File: src/rtl/chunked_subtractor_if.sv
// chunked_subtractor_if: request/result bundle for the slice-serial subtractor.
interface chunked_subtractor_if #(
    parameter int W = 16
);
    logic         start;
    logic [W-1:0] a;
    logic [W-1:0] b;
    logic         busy;
    logic         done;
    logic [W-1:0] diff;
    logic         borrow;
    logic         zero;

    modport master (
        output start, a, b,
        input  busy, done, diff, borrow, zero
    );

    modport slave (
        input  start, a, b,
        output busy, done, diff, borrow, zero
    );
endinterface

File: src/rtl/chunked_subtractor.sv
// chunked_subtractor: W-bit unsigned subtract, one N-bit slice per clock, LSB slice first.
module chunked_subtractor #(
    parameter int W = 16,
    parameter int N = 4
) (
    input logic                 clk,
    input logic                 rst_,
    chunked_subtractor_if.slave bus
);
    localparam int S  = W / N;
    localparam int CW = (S > 1) ? $clog2(S) : 1;

    typedef enum logic {IDLE, RUN} state_e;

    state_e          state_q, state_d;
    logic [CW-1:0]   cnt_q, cnt_d;
    logic [W-1:0]    a_q, a_d, b_q, b_d, res_q, res_d, diff_q, diff_d;
    logic            brw_q, brw_d, borrow_q, borrow_d, zero_q, zero_d, done_q, done_d;
    logic [N:0]      slice;
    logic [W+N-1:0]  res_cat;
    logic            last;

    // Borrow ripples between cycles through brw_q, never wider than one slice.
    assign slice   = {1'b0, a_q[N-1:0]} - {1'b0, b_q[N-1:0]} - {{N{1'b0}}, brw_q};
    assign res_cat = {slice[N-1:0], res_q};
    assign last    = cnt_q == CW'(S - 1);

    always_comb begin
        state_d  = state_q;
        cnt_d    = cnt_q;
        a_d      = a_q;
        b_d      = b_q;
        res_d    = res_q;
        brw_d    = brw_q;
        diff_d   = diff_q;
        borrow_d = borrow_q;
        zero_d   = zero_q;
        done_d   = 1'b0;
        if (state_q == IDLE) begin
            if (bus.start) begin
                state_d = RUN;
                cnt_d   = '0;
                a_d     = bus.a;
                b_d     = bus.b;
                res_d   = '0;
                brw_d   = 1'b0;
            end
        end else begin
            a_d   = a_q >> N;
            b_d   = b_q >> N;
            res_d = res_cat[W+N-1:N];
            brw_d = slice[N];
            cnt_d = cnt_q + 1'b1;
            if (last) begin
                state_d  = IDLE;
                cnt_d    = '0;
                diff_d   = res_cat[W+N-1:N];
                borrow_d = slice[N];
                zero_d   = res_cat[W+N-1:N] == '0;
                done_d   = 1'b1;
            end
        end
    end

    always_ff @(posedge clk or negedge rst_) begin
        if (!rst_) begin
            state_q  <= IDLE;
            cnt_q    <= '0;
            a_q      <= '0;
            b_q      <= '0;
            res_q    <= '0;
            brw_q    <= 1'b0;
            diff_q   <= '0;
            borrow_q <= 1'b0;
            zero_q   <= 1'b0;
            done_q   <= 1'b0;
        end else begin
            state_q  <= state_d;
            cnt_q    <= cnt_d;
            a_q      <= a_d;
            b_q      <= b_d;
            res_q    <= res_d;
            brw_q    <= brw_d;
            diff_q   <= diff_d;
            borrow_q <= borrow_d;
            zero_q   <= zero_d;
            done_q   <= done_d;
        end
    end

    assign bus.busy   = state_q == RUN;
    assign bus.done   = done_q;
    assign bus.diff   = diff_q;
    assign bus.borrow = borrow_q;
    assign bus.zero   = zero_q;
endmodule

File: src/flat_wrapper.sv
// flat-port wrapper written by rule: the top's interface ports become plain ports
module chunked_subtractor_flat 
#(
    parameter int W = 16,
    parameter int N = 4
)
  (clk, rst_, bus_start, bus_a, bus_b, bus_busy, bus_done, bus_diff, bus_borrow, bus_zero);
  chunked_subtractor_if #(.W(W)) bus_i ();
  input logic clk;
  input logic rst_;
  input wire logic [$bits(bus_i.start)-1:0] bus_start;
  input wire logic [$bits(bus_i.a)-1:0] bus_a;
  input wire logic [$bits(bus_i.b)-1:0] bus_b;
  output wire logic [$bits(bus_i.busy)-1:0] bus_busy;
  output wire logic [$bits(bus_i.done)-1:0] bus_done;
  output wire logic [$bits(bus_i.diff)-1:0] bus_diff;
  output wire logic [$bits(bus_i.borrow)-1:0] bus_borrow;
  output wire logic [$bits(bus_i.zero)-1:0] bus_zero;
  assign bus_i.start = bus_start;
  assign bus_i.a = bus_a;
  assign bus_i.b = bus_b;
  assign bus_busy = bus_i.busy;
  assign bus_done = bus_i.done;
  assign bus_diff = bus_i.diff;
  assign bus_borrow = bus_i.borrow;
  assign bus_zero = bus_i.zero;
  chunked_subtractor #(.W(W), .N(N)) u_core (.clk(clk), .rst_(rst_), .bus(bus_i));
endmodule
File: config.mk
export PLATFORM = asap7
export DESIGN_NAME = chunked_subtractor_flat
export DESIGN_NICKNAME = d
export VERILOG_FILES = /design/src/rtl/chunked_subtractor_if.sv /design/src/rtl/chunked_subtractor.sv /design/src/flat_wrapper.sv
export SDC_FILE = /design/constraint.sdc
export NUM_CORES = 1
export LEC_CHECK = 0
export BUFFER_PORTS_ARGS = -buffer_cell BUFx2_ASAP7_75t_R
export CAP_MARGIN = 10
export CORE_UTILIZATION = 57
export CORNER = WC
export CTS_BUF_LIST = BUFx16f_ASAP7_75t_R
export CTS_CLUSTER_DIAMETER = 10
export DETAILED_ROUTE_END_ITERATION = 7
export PLACE_DENSITY = 0.9
export SETUP_SLACK_MARGIN = 2.0
export SLEW_MARGIN = 20
export SYNTH_ARGS = -nofsm -noshare
export SYNTH_HDL_FRONTEND = slang
export SYNTH_SLANG_ARGS = --single-unit
File: constraint.sdc
# times in ps, capacitances in fF
create_clock -name clk -period 600 [get_ports clk]
set_clock_uncertainty 20 [all_clocks]
set_input_delay 120 -clock clk [delete_from_list [all_inputs] [get_ports clk]]
set_output_delay 120 -clock clk [all_outputs]
set_load 1 [all_outputs]
# Yosys cells after proc, flatten, opt, wreduce, memory -nomap -nowiden
# Index checks and enable logic that the tools add are counted.
[op_classes] n_addsub=3 n_eq_ne=1 muxes=16 n_reduce_logical=3
[op_table] op="16-bit two-way mux" n=6
[op_table] op="16-bit logical NOT" n=1
[op_table] op="1-bit two-way mux" n=7
[op_table] op="2-bit two-way mux" n=3
[op_table] op="4-bit by 4-bit subtractor with 5-bit output" n=1
[op_table] op="5-bit by 1-bit subtractor with 5-bit output" n=1
[op_table] op="2-bit by 1-bit adder with 2-bit output, second input constant" n=1
[op_table] op="2-bit equality test, second input constant" n=1
[op_table] op="2-bit AND reduction" n=1
[op_table] op="2-bit nonzero test" n=1
[totals] register_bits=71 in_bits=35 output_inout_bits=20 word_cells=33

# Longest topological paths before layout
# Gate-level depths: netlist (run 1).
[logic_depth] word_depth=3 ltp_mapped=8 depth_no_buf=8

# Worst setup path after synthesis (run 1)
# OpenSTA, ideal clock, no wires.
[synth_path] path_kind="register to register" startpoint="reg u_core.b_q[0]" endpoint="reg u_core.zero_q (netlist: u_core.bus.zero)" setup_ps=34.4 arrival_ps=472.6 required_ps=545.6 setup_slack_ps=73.0 stages_incl_launch_ff=8 n_path_buf=0 synth_period_minus_slack_ps=527.0 cell_sequence="DFFASRHQNx1 > FAx1 > INVx1 > FAx1 > AND4x1 > AND5x1 > AND4x1 > AO31x2"
[synth_between] elab_chain_cells=3
[synth_lines] item="start, declared" line="chunked_subtractor.sv:17" text="logic [W-1:0] a_q, a_d, b_q, b_d, res_q, res_d, diff_q, diff_d;"
[synth_lines] item="start signal, assigned" line="chunked_subtractor.sv:70" text="b_q <= '0;"
[synth_lines] item="start signal, assigned" line="chunked_subtractor.sv:81" text="b_q <= b_d;"
[synth_lines] item="4-bit by 4-bit subtractor with 5-bit output" line="chunked_subtractor.sv:24" text="assign slice = {1'b0, a_q[N-1:0]} - {1'b0, b_q[N-1:0]} - {{N{1'b0}}, brw_q};"
[synth_lines] item="5-bit by 1-bit subtractor with 5-bit output" line="chunked_subtractor.sv:24"
[synth_lines] item="16-bit logical NOT" line="chunked_subtractor.sv:59" text="zero_d = res_cat[W+N-1:N] == '0;"
[synth_lines] item="end signal, assigned" line="chunked_subtractor.sv:86" text="zero_q <= zero_d;"
[synth_lines] item="end, declared" line="chunked_subtractor.sv:18" text="logic brw_q, brw_d, borrow_q, borrow_d, zero_q, zero_d, done_q, done_d;"
# Every way passes these cells.
# A chain may end at the register's enable or synchronous reset.

# Worst setup path after layout (run 1)
# Ends and elaborated chain as after synthesis.

==> impl_metrics.ini, run 1 <==
[placement]
port_buffers = 54
dp_hpwl_um = 568.9
dpl_cell_area_um2 = 54.18
gp_congestion = 0.5492

[detailed_routing]
wirelength_um = 803
drtPass1Iterations = 4
vias_per_cell = 6.419
ant_nets = 0
drt-m2-wl_um = 267
vias = 3062
route.m4.wl_um = 95
top_layer = M5
wl_per_cell_um = 1.683
first_iter_violations = 108
wl_m3_um = 411
post-route-drc-count = 0

[floorplan]
io_pins = 55
num_rows = 33
start_util = 0.5850
dieWidth_um = 11.08
coreArea_um2 = 80.35
die-area_um2 = 122.8
die_h_um = 11.08

[clock_network]
numCtsBuffers = 9
cts_resized = 0
clk_pin_slew_ps = 16
cts_hold_buffers = 0
clock_latency_ps = 64
clockRootBuffer = BUFx16f
clock-sinks = 67
cts_tree = done
cts_max_path_buffers = 2
cts_setup_buffers = 0
htreeDepth = 3

[layout]
n_fill_cell = 383
final_area_um2 = 57.62
syn2layout_area_growth_pct = 22.58
design.final.nets = 443
num_antenna_cells = 0
drive_gt1_frac = 0.3382
multi_input_area_um2 = 17.95
ff_latch_area_um2 = 25.40

[critical_path]
end_kind = flop
critPathRequiredTime_ps = 611
crit_fanout = 3
setup.worst_path.start_class = flop
crit_chain = FAx1 -> INVx1 -> FAx1 -> AND4x1 -> AND5x1 -> AND4x1 -> AO31x2
critPathKind = reg -> reg
worstPathArrival_ps = 569
cp_slowest_cell = FAx1
critPathMaxStageDelay_ps = 110

[timing]
period_share = 0.9305
final.setup.tns_ps = 0
worstMarginPinSlew_ps = 232.8
relSlewSlack = 0.2726
hold_viol = 0
setup_viol = 0
timing.fmax_mhz = 1791
maxSlewViolCount = 0
rsz0062_at_grt = false
period_needed_ps = 558.3

[yosys]
synth-seq-cells = 67
syn_inst = 295
ys_warn_count = 1
yosysTopAreaCell = DFFASRHQNx1
synth_area_per_cell_um2 = 0.1593
netlist_area_um2 = 47.01
async_flop_share = 1.000
synth.area.top_cells = DFFASRHQNx1, NAND2x1, OA211x2, AOI21x1, BUFx2
synth_ff_type = DFFASRHQNx1
synth_cell_type_count = 25
synth_top_area_share = 0.5403
seq_area_frac_synth = 0.5403

[grt]
grt_pass1_wl_um = 1322
grt_usage = 0.08340
overflow = 0
grt_max_degree = 53
grt_pass1_vias = 2835

[power]
combPwrFrac = 0.374
power_density_nw_per_um2 = 9475
switching_share = 0.3367
power_switching_mw = 0.1838
clockPowerShare = 0.242
power_frac_seq = 0.384
peakVddDrop_mv = 3.360
power.leakage_nw = 513.5
internal_power_mw = 0.3616

[hold_path]
hold_class = reg -> reg

[run]
max-cap-violations = 0

[outcome]
status = finished clean
## worst max-delay path: cells and delay by family, from the launching register on
kind / cells / cell delay [ps]
AO/OA/AOI/OAI: 1 / 33
adder cells (fa/ha/maj): 2 / 160
buffers and inverters: 1 / 30
flip-flops: 1 / 104
AND/OR/NAND/NOR: 3 / 179
## Yosys cell counts, types with 2 or more instances
cell type,instances
XNOR2x2,2
BUFx4f,2
FAx1,2
AND2x2,4
OR3x1,13
INVx1,28
OA211x2,32
AOI21x1,26
NAND2x1,46
OA21x2,15
BUFx2,21
AO21x1,4
AND4x1,3
BUFx3,4
DFFASRHQNx1,67
MAJx2,2
OAI21x1,12
AND3x1,3
XOR2x2,3
## placed cells by master (no fill, tap or decap), drive strengths merged
| master | count |
|---|---|
| AND4 | 3 |
| AND5 | 1 |
| NAND2 | 46 |
| AO21 | 4 |
| AND2 | 4 |
| OR3 | 13 |
| AND3 | 3 |
| BUF | 71 |
| XNOR2 | 2 |
| FA | 2 |
| OAI21 | 12 |
| MAJ | 2 |
| TIEHI | 67 |
| INV | 37 |
| OA21 | 15 |
| AOI21 | 26 |
| OA211 | 32 |
| DFFASRHQN | 67 |
| XOR2 | 3 |
| AO31 | 1 |
## kinds of logic (layout without fill, tap and decap cells)
family,Yosys count,after routing,synth area share
buffers and inverters,58,108,0.07692
xor gates and xnor gates,5,5,0.01706
AOI/OAI and AO/OA,90,90,0.2187
other,1,67,0.0009305
adders and majority gates,4,4,0.01427
DFF,67,67,0.5403
and+or+nand+nor,70,70,0.1318
## state kept, by name (all words and copies together), names as in the netlist
signal	count
u_core.cnt_q	2
u_core.bus.zero	1
u_core.bus.busy	1
u_core.bus.borrow	1
u_core.brw_q	1
u_core.res_q	12
u_core.a_q	16
u_core.bus.done	1
u_core.b_q	16
u_core.bus.diff	16
## cell type report
| cell class | count | share of cell area |
|---|---|---|
| well taps | 66 | 0.03340 |
| clock inverters | 7 | 0.009615 |
| tie cells | 67 | 0.05086 |
| flip-flops and latches | 67 | 0.4408 |
| multi-input cells | 169 | 0.3115 |
| inverters | 30 | 0.02404 |
| repair buffers | 62 | 0.07971 |
| clock buffers | 9 | 0.05010 |
## per-stage QoR
stage	worst slack (ps)	utilization	instances	hold WS (ps)	power [mW]
after floorplan	72.98	-	361	57.73	0.3771
after global routing	30.09	0.7171	477	62.97	0.5645
final	41.67	0.7171	477	60.40	0.5460
after global placement	62.92	0.6743	461	59.33	0.4086
after detailed placement	54.31	0.6743	461	60.67	0.4140
after CTS	42.90	0.7171	477	60.57	0.5471
## power by group through the flow
stage	Clock (mW)	Sequential, mW	Combinational (mW)
3_5_place_dp	0	0.211	0.203
6_report	0.132	0.210	0.204
3_3_place_gp	0	0.210	0.199
2_1_floorplan	0	0.204	0.173
4_1_cts	0.133	0.210	0.205
5_1_grt	0.136	0.212	0.216
## routing by layer
metal  vias up  track usage
M4          31      0.03088
M1        1130            -
M3         220       0.1681
M5           0      0.02935
M7           -            0
M6           0            0
M2        1681       0.1824
## worst paths after layout
path | start | to | slack (ps) | cells after the start
max | u_core.b_q[0] | u_core.bus.zero | 42 | 7
min | u_core.b_q[7] | u_core.b_q[3] | 60 | 1
max reg2reg | u_core.b_q[0] | u_core.bus.zero | 42 | 7
min reg2reg | u_core.b_q[7] | u_core.b_q[3] | 60 | 1
max in group asynchronous | rst_ | u_core.a_q[1] | 342 | 2
min in group asynchronous | rst_ | u_core.bus.diff[3] | 76 | 1
No activity file was read; power rests on OpenSTA's default activity.
==> run 2, diff against run 1 <==
Clock period 600 ps to 550 ps, I/O delays scaled along.
==> run 2 against run 1 <==
Core utilization up 0.20 points; global-route usage up 0.38 points; clock-buffer cell count unchanged; worst setup slack worse by 9.6 ps; combinational power up 11%; sequential share of layout area down 0.12 points; via count up 0.98%; routed wire length up 1.9%; sequential power up 9%; clock power up 8%; non-clock buffer count up 1; critical path type unchanged; critical endpoint unchanged.
==> impl_metrics.ini, run 2 (synthesized netlist as in run 1, its figures left out) <==
[run]
max-cap-violations = 0

[detailed_routing]
ant_nets = 0
wirelength_um = 818
first_iter_violations = 146
route.m4.wl_um = 89
wl_per_cell_um = 1.711
vias = 3092
wl_m3_um = 419
drt-m2-wl_um = 274
post-route-drc-count = 0
drtPass1Iterations = 6
vias_per_cell = 6.469

[power]
internal_power_mw = 0.3970
power.leakage_nw = 517.1
p_total_mw = 0.5981
clockPowerShare = 0.240
combPwrFrac = 0.377
power_frac_seq = 0.383
power_switching_mw = 0.2006
power_density_nw_per_um2 = 10350
peakVddDrop_mv = 3.662
switching_share = 0.3354

[grt]
grt_max_degree = 47
grt_pass1_wl_um = 1379
grt_pass1_vias = 3013
grt_usage = 0.08719
overflow = 0

[critical_path]
worst-path-buf-inv = 2
cp_num_cells = 8
reg2reg_to = u_core.bus.zero
r2r_start = u_core.a_q[0]
cp_slowest_cell = DFFASRHQNx1
crit_fanout = 2
setup.worst_path.start_class = flop
ff2ff_setup_slack_ps = 32
end_kind = flop
critPathMaxStageDelay_ps = 94
critPathKind = reg -> reg
crit_chain = INVx1 -> FAx1 -> INVx1 -> FAx1 -> AND4x1 -> AND5x1 -> AND4x1 -> AO31x2
r2r_cells = 8
cp_top_family = simple AND/OR/NAND/NOR gates
worstPathArrival_ps = 529
critPathRequiredTime_ps = 561

[clock_network]
clock-sinks = 67
cts_max_path_buffers = 2
htreeDepth = 3
numCtsBuffers = 9
clockRootBuffer = BUFx16f
clk_pin_slew_ps = 15
cts_hold_buffers = 0
clock_latency_ps = 65
cts_tree = done
cts_setup_buffers = 0
cts_resized = 0

[placement]
gp_congestion = 0.5580
port_buffers = 54
dp_hpwl_um = 585

[layout]
design.final.nets = 444
n_fill_cell = 359
drive_gt1_frac = 0.3422
num_antenna_cells = 0
syn2layout_area_growth_pct = 22.92
final_cell_mix = DFFASRHQNx1, TIEHIx1, BUFx2
final_util = 0.7191

[floorplan]
start_util = 0.5850
num_rows = 33
io_pins = 55
die_h_um = 11.08
dieWidth_um = 11.08
coreArea_um2 = 80.35
die-area_um2 = 122.8

[outcome]
status = finished clean

[timing]
final.setup.tns_ps = 0
rsz0062_at_grt = false
period_share = 0.9417
hold_viol = 0
timing.fmax_mhz = 1931
relSlewSlack = 0.4864
period_needed_ps = 518.0
maxSlewViolCount = 0
worstMarginPinSlew_ps = 164.4
holdWs_ps = 43.70
setup_viol = 0

[hold_path]
hold_class = in -> async
run 2: cell types whose count changed in the layout (fill, tap and decap cells not counted):
| cell | previous run | this run |
|---|---|---|
| INVx5 | 0 | 1 |
| BUFx5 | 0 | 1 |
| BUFx2 | 57 | 56 |
| INVx1 | 28 | 27 |
| INVx6 | 2 | 0 |
| BUFx6f | 0 | 1 |
| INVx4 | 1 | 2 |
| INVx2 | 3 | 4 |
run 2: how the worst max path moves through the flow:
stage	slack (ps)	startpoint	to
finish	32	u_core.a_q[0]	u_core.bus.zero
global route	17	u_core.a_q[0]	u_core.bus.zero
CTS	33	u_core.a_q[0]	u_core.bus.zero
detailed placement	41	u_core.a_q[0]	u_core.bus.zero
global placement	58	u_core.a_q[0]	u_core.bus.zero
floorplan	23	u_core.b_q[0]	u_core.bus.zero
run 2: power by group through the flow:
stage / combinational, mW / clock (mW) / sequential [mW]
finish: 0.226 / 0.143 / 0.229
global route: 0.238 / 0.148 / 0.232
CTS: 0.227 / 0.143 / 0.229
detailed placement: 0.225 / 0 / 0.230
global placement: 0.221 / 0 / 0.229
floorplan: 0.189 / 0 / 0.222
run 2: per-layer routing:
metal | vias to the layer above | track usage | part of all wire
M1 | 1132 | - | -
M2 | 1727 | 0.1843 | 0.33
M3 | 201 | 0.1749 | 0.51
M4 | 32 | 0.03252 | 0.11
M5 | 0 | 0.03823 | 0.043
M6 | 0 | 0 | 0
M7 | - | 0 | 0
run 2: layout make-up:
cell class | instances | area [um^2] | share of cell area
flip-flops and latches | 67 | 25.40 | 0.4396
multi-input cells | 169 | 17.95 | 0.3106
repair buffers | 63 | 4.782 | 0.08277
tie cells | 67 | 2.931 | 0.05072
clock buffers | 9 | 2.887 | 0.04996
well taps | 66 | 1.925 | 0.03331
inverters | 30 | 1.385 | 0.02397
clock inverters | 7 | 0.5249 | 0.009084
run 2: through the flow:
step	instances	cell area (um^2)	setup WS (ps)
floorplan	361	49.89	22.98
global placement	462	54.37	57.72
detailed placement	462	54.37	41.15
CTS	478	57.78	32.71
global route	478	57.78	17.14
finish	478	57.78	32.04
run 2: worst register-to-register path, delay by kind of cell, from the launching register on:
| family | cells | stage delay (ps) |
|---|---|---|
| buf+inv | 2 | 57 |
| compound gates | 1 | 33 |
| fa+ha+maj | 2 | 111 |
| simple gates | 3 | 170 |
| flops | 1 | 94 |
==> run 3, diff against run 2 <==
Settings changed: GPL_ROUTABILITY_DRIVEN from default to 0, RECOVER_POWER from default to 100.
==> run 3 against run 2 <==
Worst setup slack worse by 0.49 ps; clock power hardly changed; power hardly changed; die area stayed put; routed wire length is 0.37% lower; critical path type unchanged; register-to-register slack hardly changed; cell count stayed put; clock-buffer cell count stayed put; largest power group unchanged; largest cell class unchanged; via count is 1.1% lower; core utilization is 0.24 points lower.
==> impl_metrics.ini, run 3 (synthesized netlist as in run 1, its figures left out) <==
[outcome]
status = finished clean

[clock_network]
cts_tree = done
clockRootBuffer = BUFx16f
numCtsBuffers = 9
clk_pin_slew_ps = 15
cts_max_path_buffers = 2
cts_hold_buffers = 0
htreeDepth = 3
clock_latency_ps = 65
cts_resized = 0
cts_setup_buffers = 0
clock-sinks = 67

[timing]
relSlewSlack = 0.1795
rsz0062_at_grt = false
setup_viol = 0
period_share = 0.9426
period_needed_ps = 518.4
timing.fmax_mhz = 1929
worstMarginPinSlew_ps = 262.6
postLayoutSetupSlackWorst_ps = 31.56
maxSlewViolCount = 0
final.setup.tns_ps = 0
hold_viol = 0

[critical_path]
crit_chain = INVx1 -> FAx1 -> INVx1 -> FAx1 -> AND4x1 -> AND5x1 -> AND4x1 -> AO31x2
reg2reg_to = u_core.bus.zero
end_kind = flop
worstPathArrival_ps = 530
setup.worst_path.start_class = flop
endpoint = u_core.bus.zero
r2r_cells = 8
r2r_start = u_core.a_q[0]
critPathKind = reg -> reg
cp_slowest_cell = DFFASRHQNx1
cp_num_cells = 8
worst-path-buf-inv = 2
ff2ff_setup_slack_ps = 32
cp_top_family = simple AND/OR/NAND/NOR gates
critPathRequiredTime_ps = 561
crit_start = u_core.a_q[0]
crit_fanout = 2
critPathMaxStageDelay_ps = 93

[layout]
drive_gt1_frac = 0.3350
design.final.nets = 444
final_cell_mix = DFFASRHQNx1, TIEHIx1, BUFx2
n_fill_cell = 366
syn2layout_area_growth_pct = 22.52
num_antenna_cells = 0
finalNonFillerCells = 478
final_area_um2 = 57.59

[power]
peakVddDrop_mv = 3.666
clockPowerShare = 0.240
power_frac_seq = 0.383
switching_share = 0.3342
internal_power_mw = 0.3976
power.leakage_nw = 510.9
power_density_nw_per_um2 = 10380
combPwrFrac = 0.378
power_switching_mw = 0.1998

[detailed_routing]
first_iter_violations = 139
route.m4.wl_um = 86
vias = 3058
drt-m2-wl_um = 276
ant_nets = 0
wl_per_cell_um = 1.705
post-route-drc-count = 0
drtPass1Iterations = 6
vias_per_cell = 6.397
wl_m3_um = 418
wirelength_um = 815

[grt]
overflow = 0
grt_pass1_vias = 3013
grt_max_degree = 47
grt_usage = 0.08719
grt_pass1_wl_um = 1379

[floorplan]
die-area_um2 = 122.8
num_rows = 33
dieWidth_um = 11.08
start_util = 0.5850
coreArea_um2 = 80.35
io_pins = 55
die_h_um = 11.08

[placement]
port_buffers = 54
dp_cells = 462
dpl_cell_area_um2 = 54.37
preCtsSetupSlack_ps = 41.15
dp_hpwl_um = 585

[hold_path]
min_from = u_core.a_q[6]
hold_class = reg -> reg

[run]
max-cap-violations = 0
run 3: changes by cell type in the layout (fill, tap and decap cells not counted):
| cell | change |
|---|---|
| INVx1 | +3 |
| BUFx2 | +6 |
| BUFx5 | -1 |
| INVx3 | -2 |
| BUFx3 | -5 |
| INVx2 | -1 |
run 3: metal layers:
layer / GRT usage / share of wire
M3: 0.1749 / 0.51
M2: 0.1843 / 0.34
M6: 0 / 0
M7: 0 / 0
M4: 0.03252 / 0.11
M5: 0.03823 / 0.042
run 3: worst min path at each step:
stage                          to  slack, ps  cells after the start
6_report            u_core.a_q[2]         57                      1
3_3_place_gp        u_core.a_q[4]         59                      1
4_1_cts        u_core.bus.diff[4]         46                      1
2_1_floorplan       u_core.a_q[1]         58                      1
3_5_place_dp        u_core.a_q[2]         60                      1
5_1_grt             u_core.b_q[0]         60                      1
run 3: layout make-up:
class	instances	area, um^2	area share
Clock buffer	9	2.887	0.05013
Tap cell	66	1.925	0.03342
Clock inverter	7	0.5249	0.009114
Multi-Input combinational cell	169	17.95	0.3116
Sequential cell	67	25.40	0.4410
Tie cell	67	2.931	0.05089
Inverter	30	1.312	0.02278
Timing Repair Buffer	63	4.666	0.08101
run 3: power by group through the flow:
stage | clock network, mW | registers [mW] | logic, mW
2_1_floorplan | 0 | 0.222 | 0.189
3_3_place_gp | 0 | 0.229 | 0.221
3_5_place_dp | 0 | 0.230 | 0.225
4_1_cts | 0.143 | 0.229 | 0.227
5_1_grt | 0.148 | 0.232 | 0.239
6_report | 0.143 | 0.229 | 0.226
run 3: stage by stage:
stage | hold WS, ps | power [mW] | utilization
finish | 56.91 | 0.5979 | 0.7167
CTS | 45.65 | 0.5991 | 0.7191
global placement | 59.23 | 0.4495 | 0.6766
floorplan | 57.73 | 0.4114 | -
global route | 60.17 | 0.6186 | 0.7167
detailed placement | 60.31 | 0.4558 | 0.6766
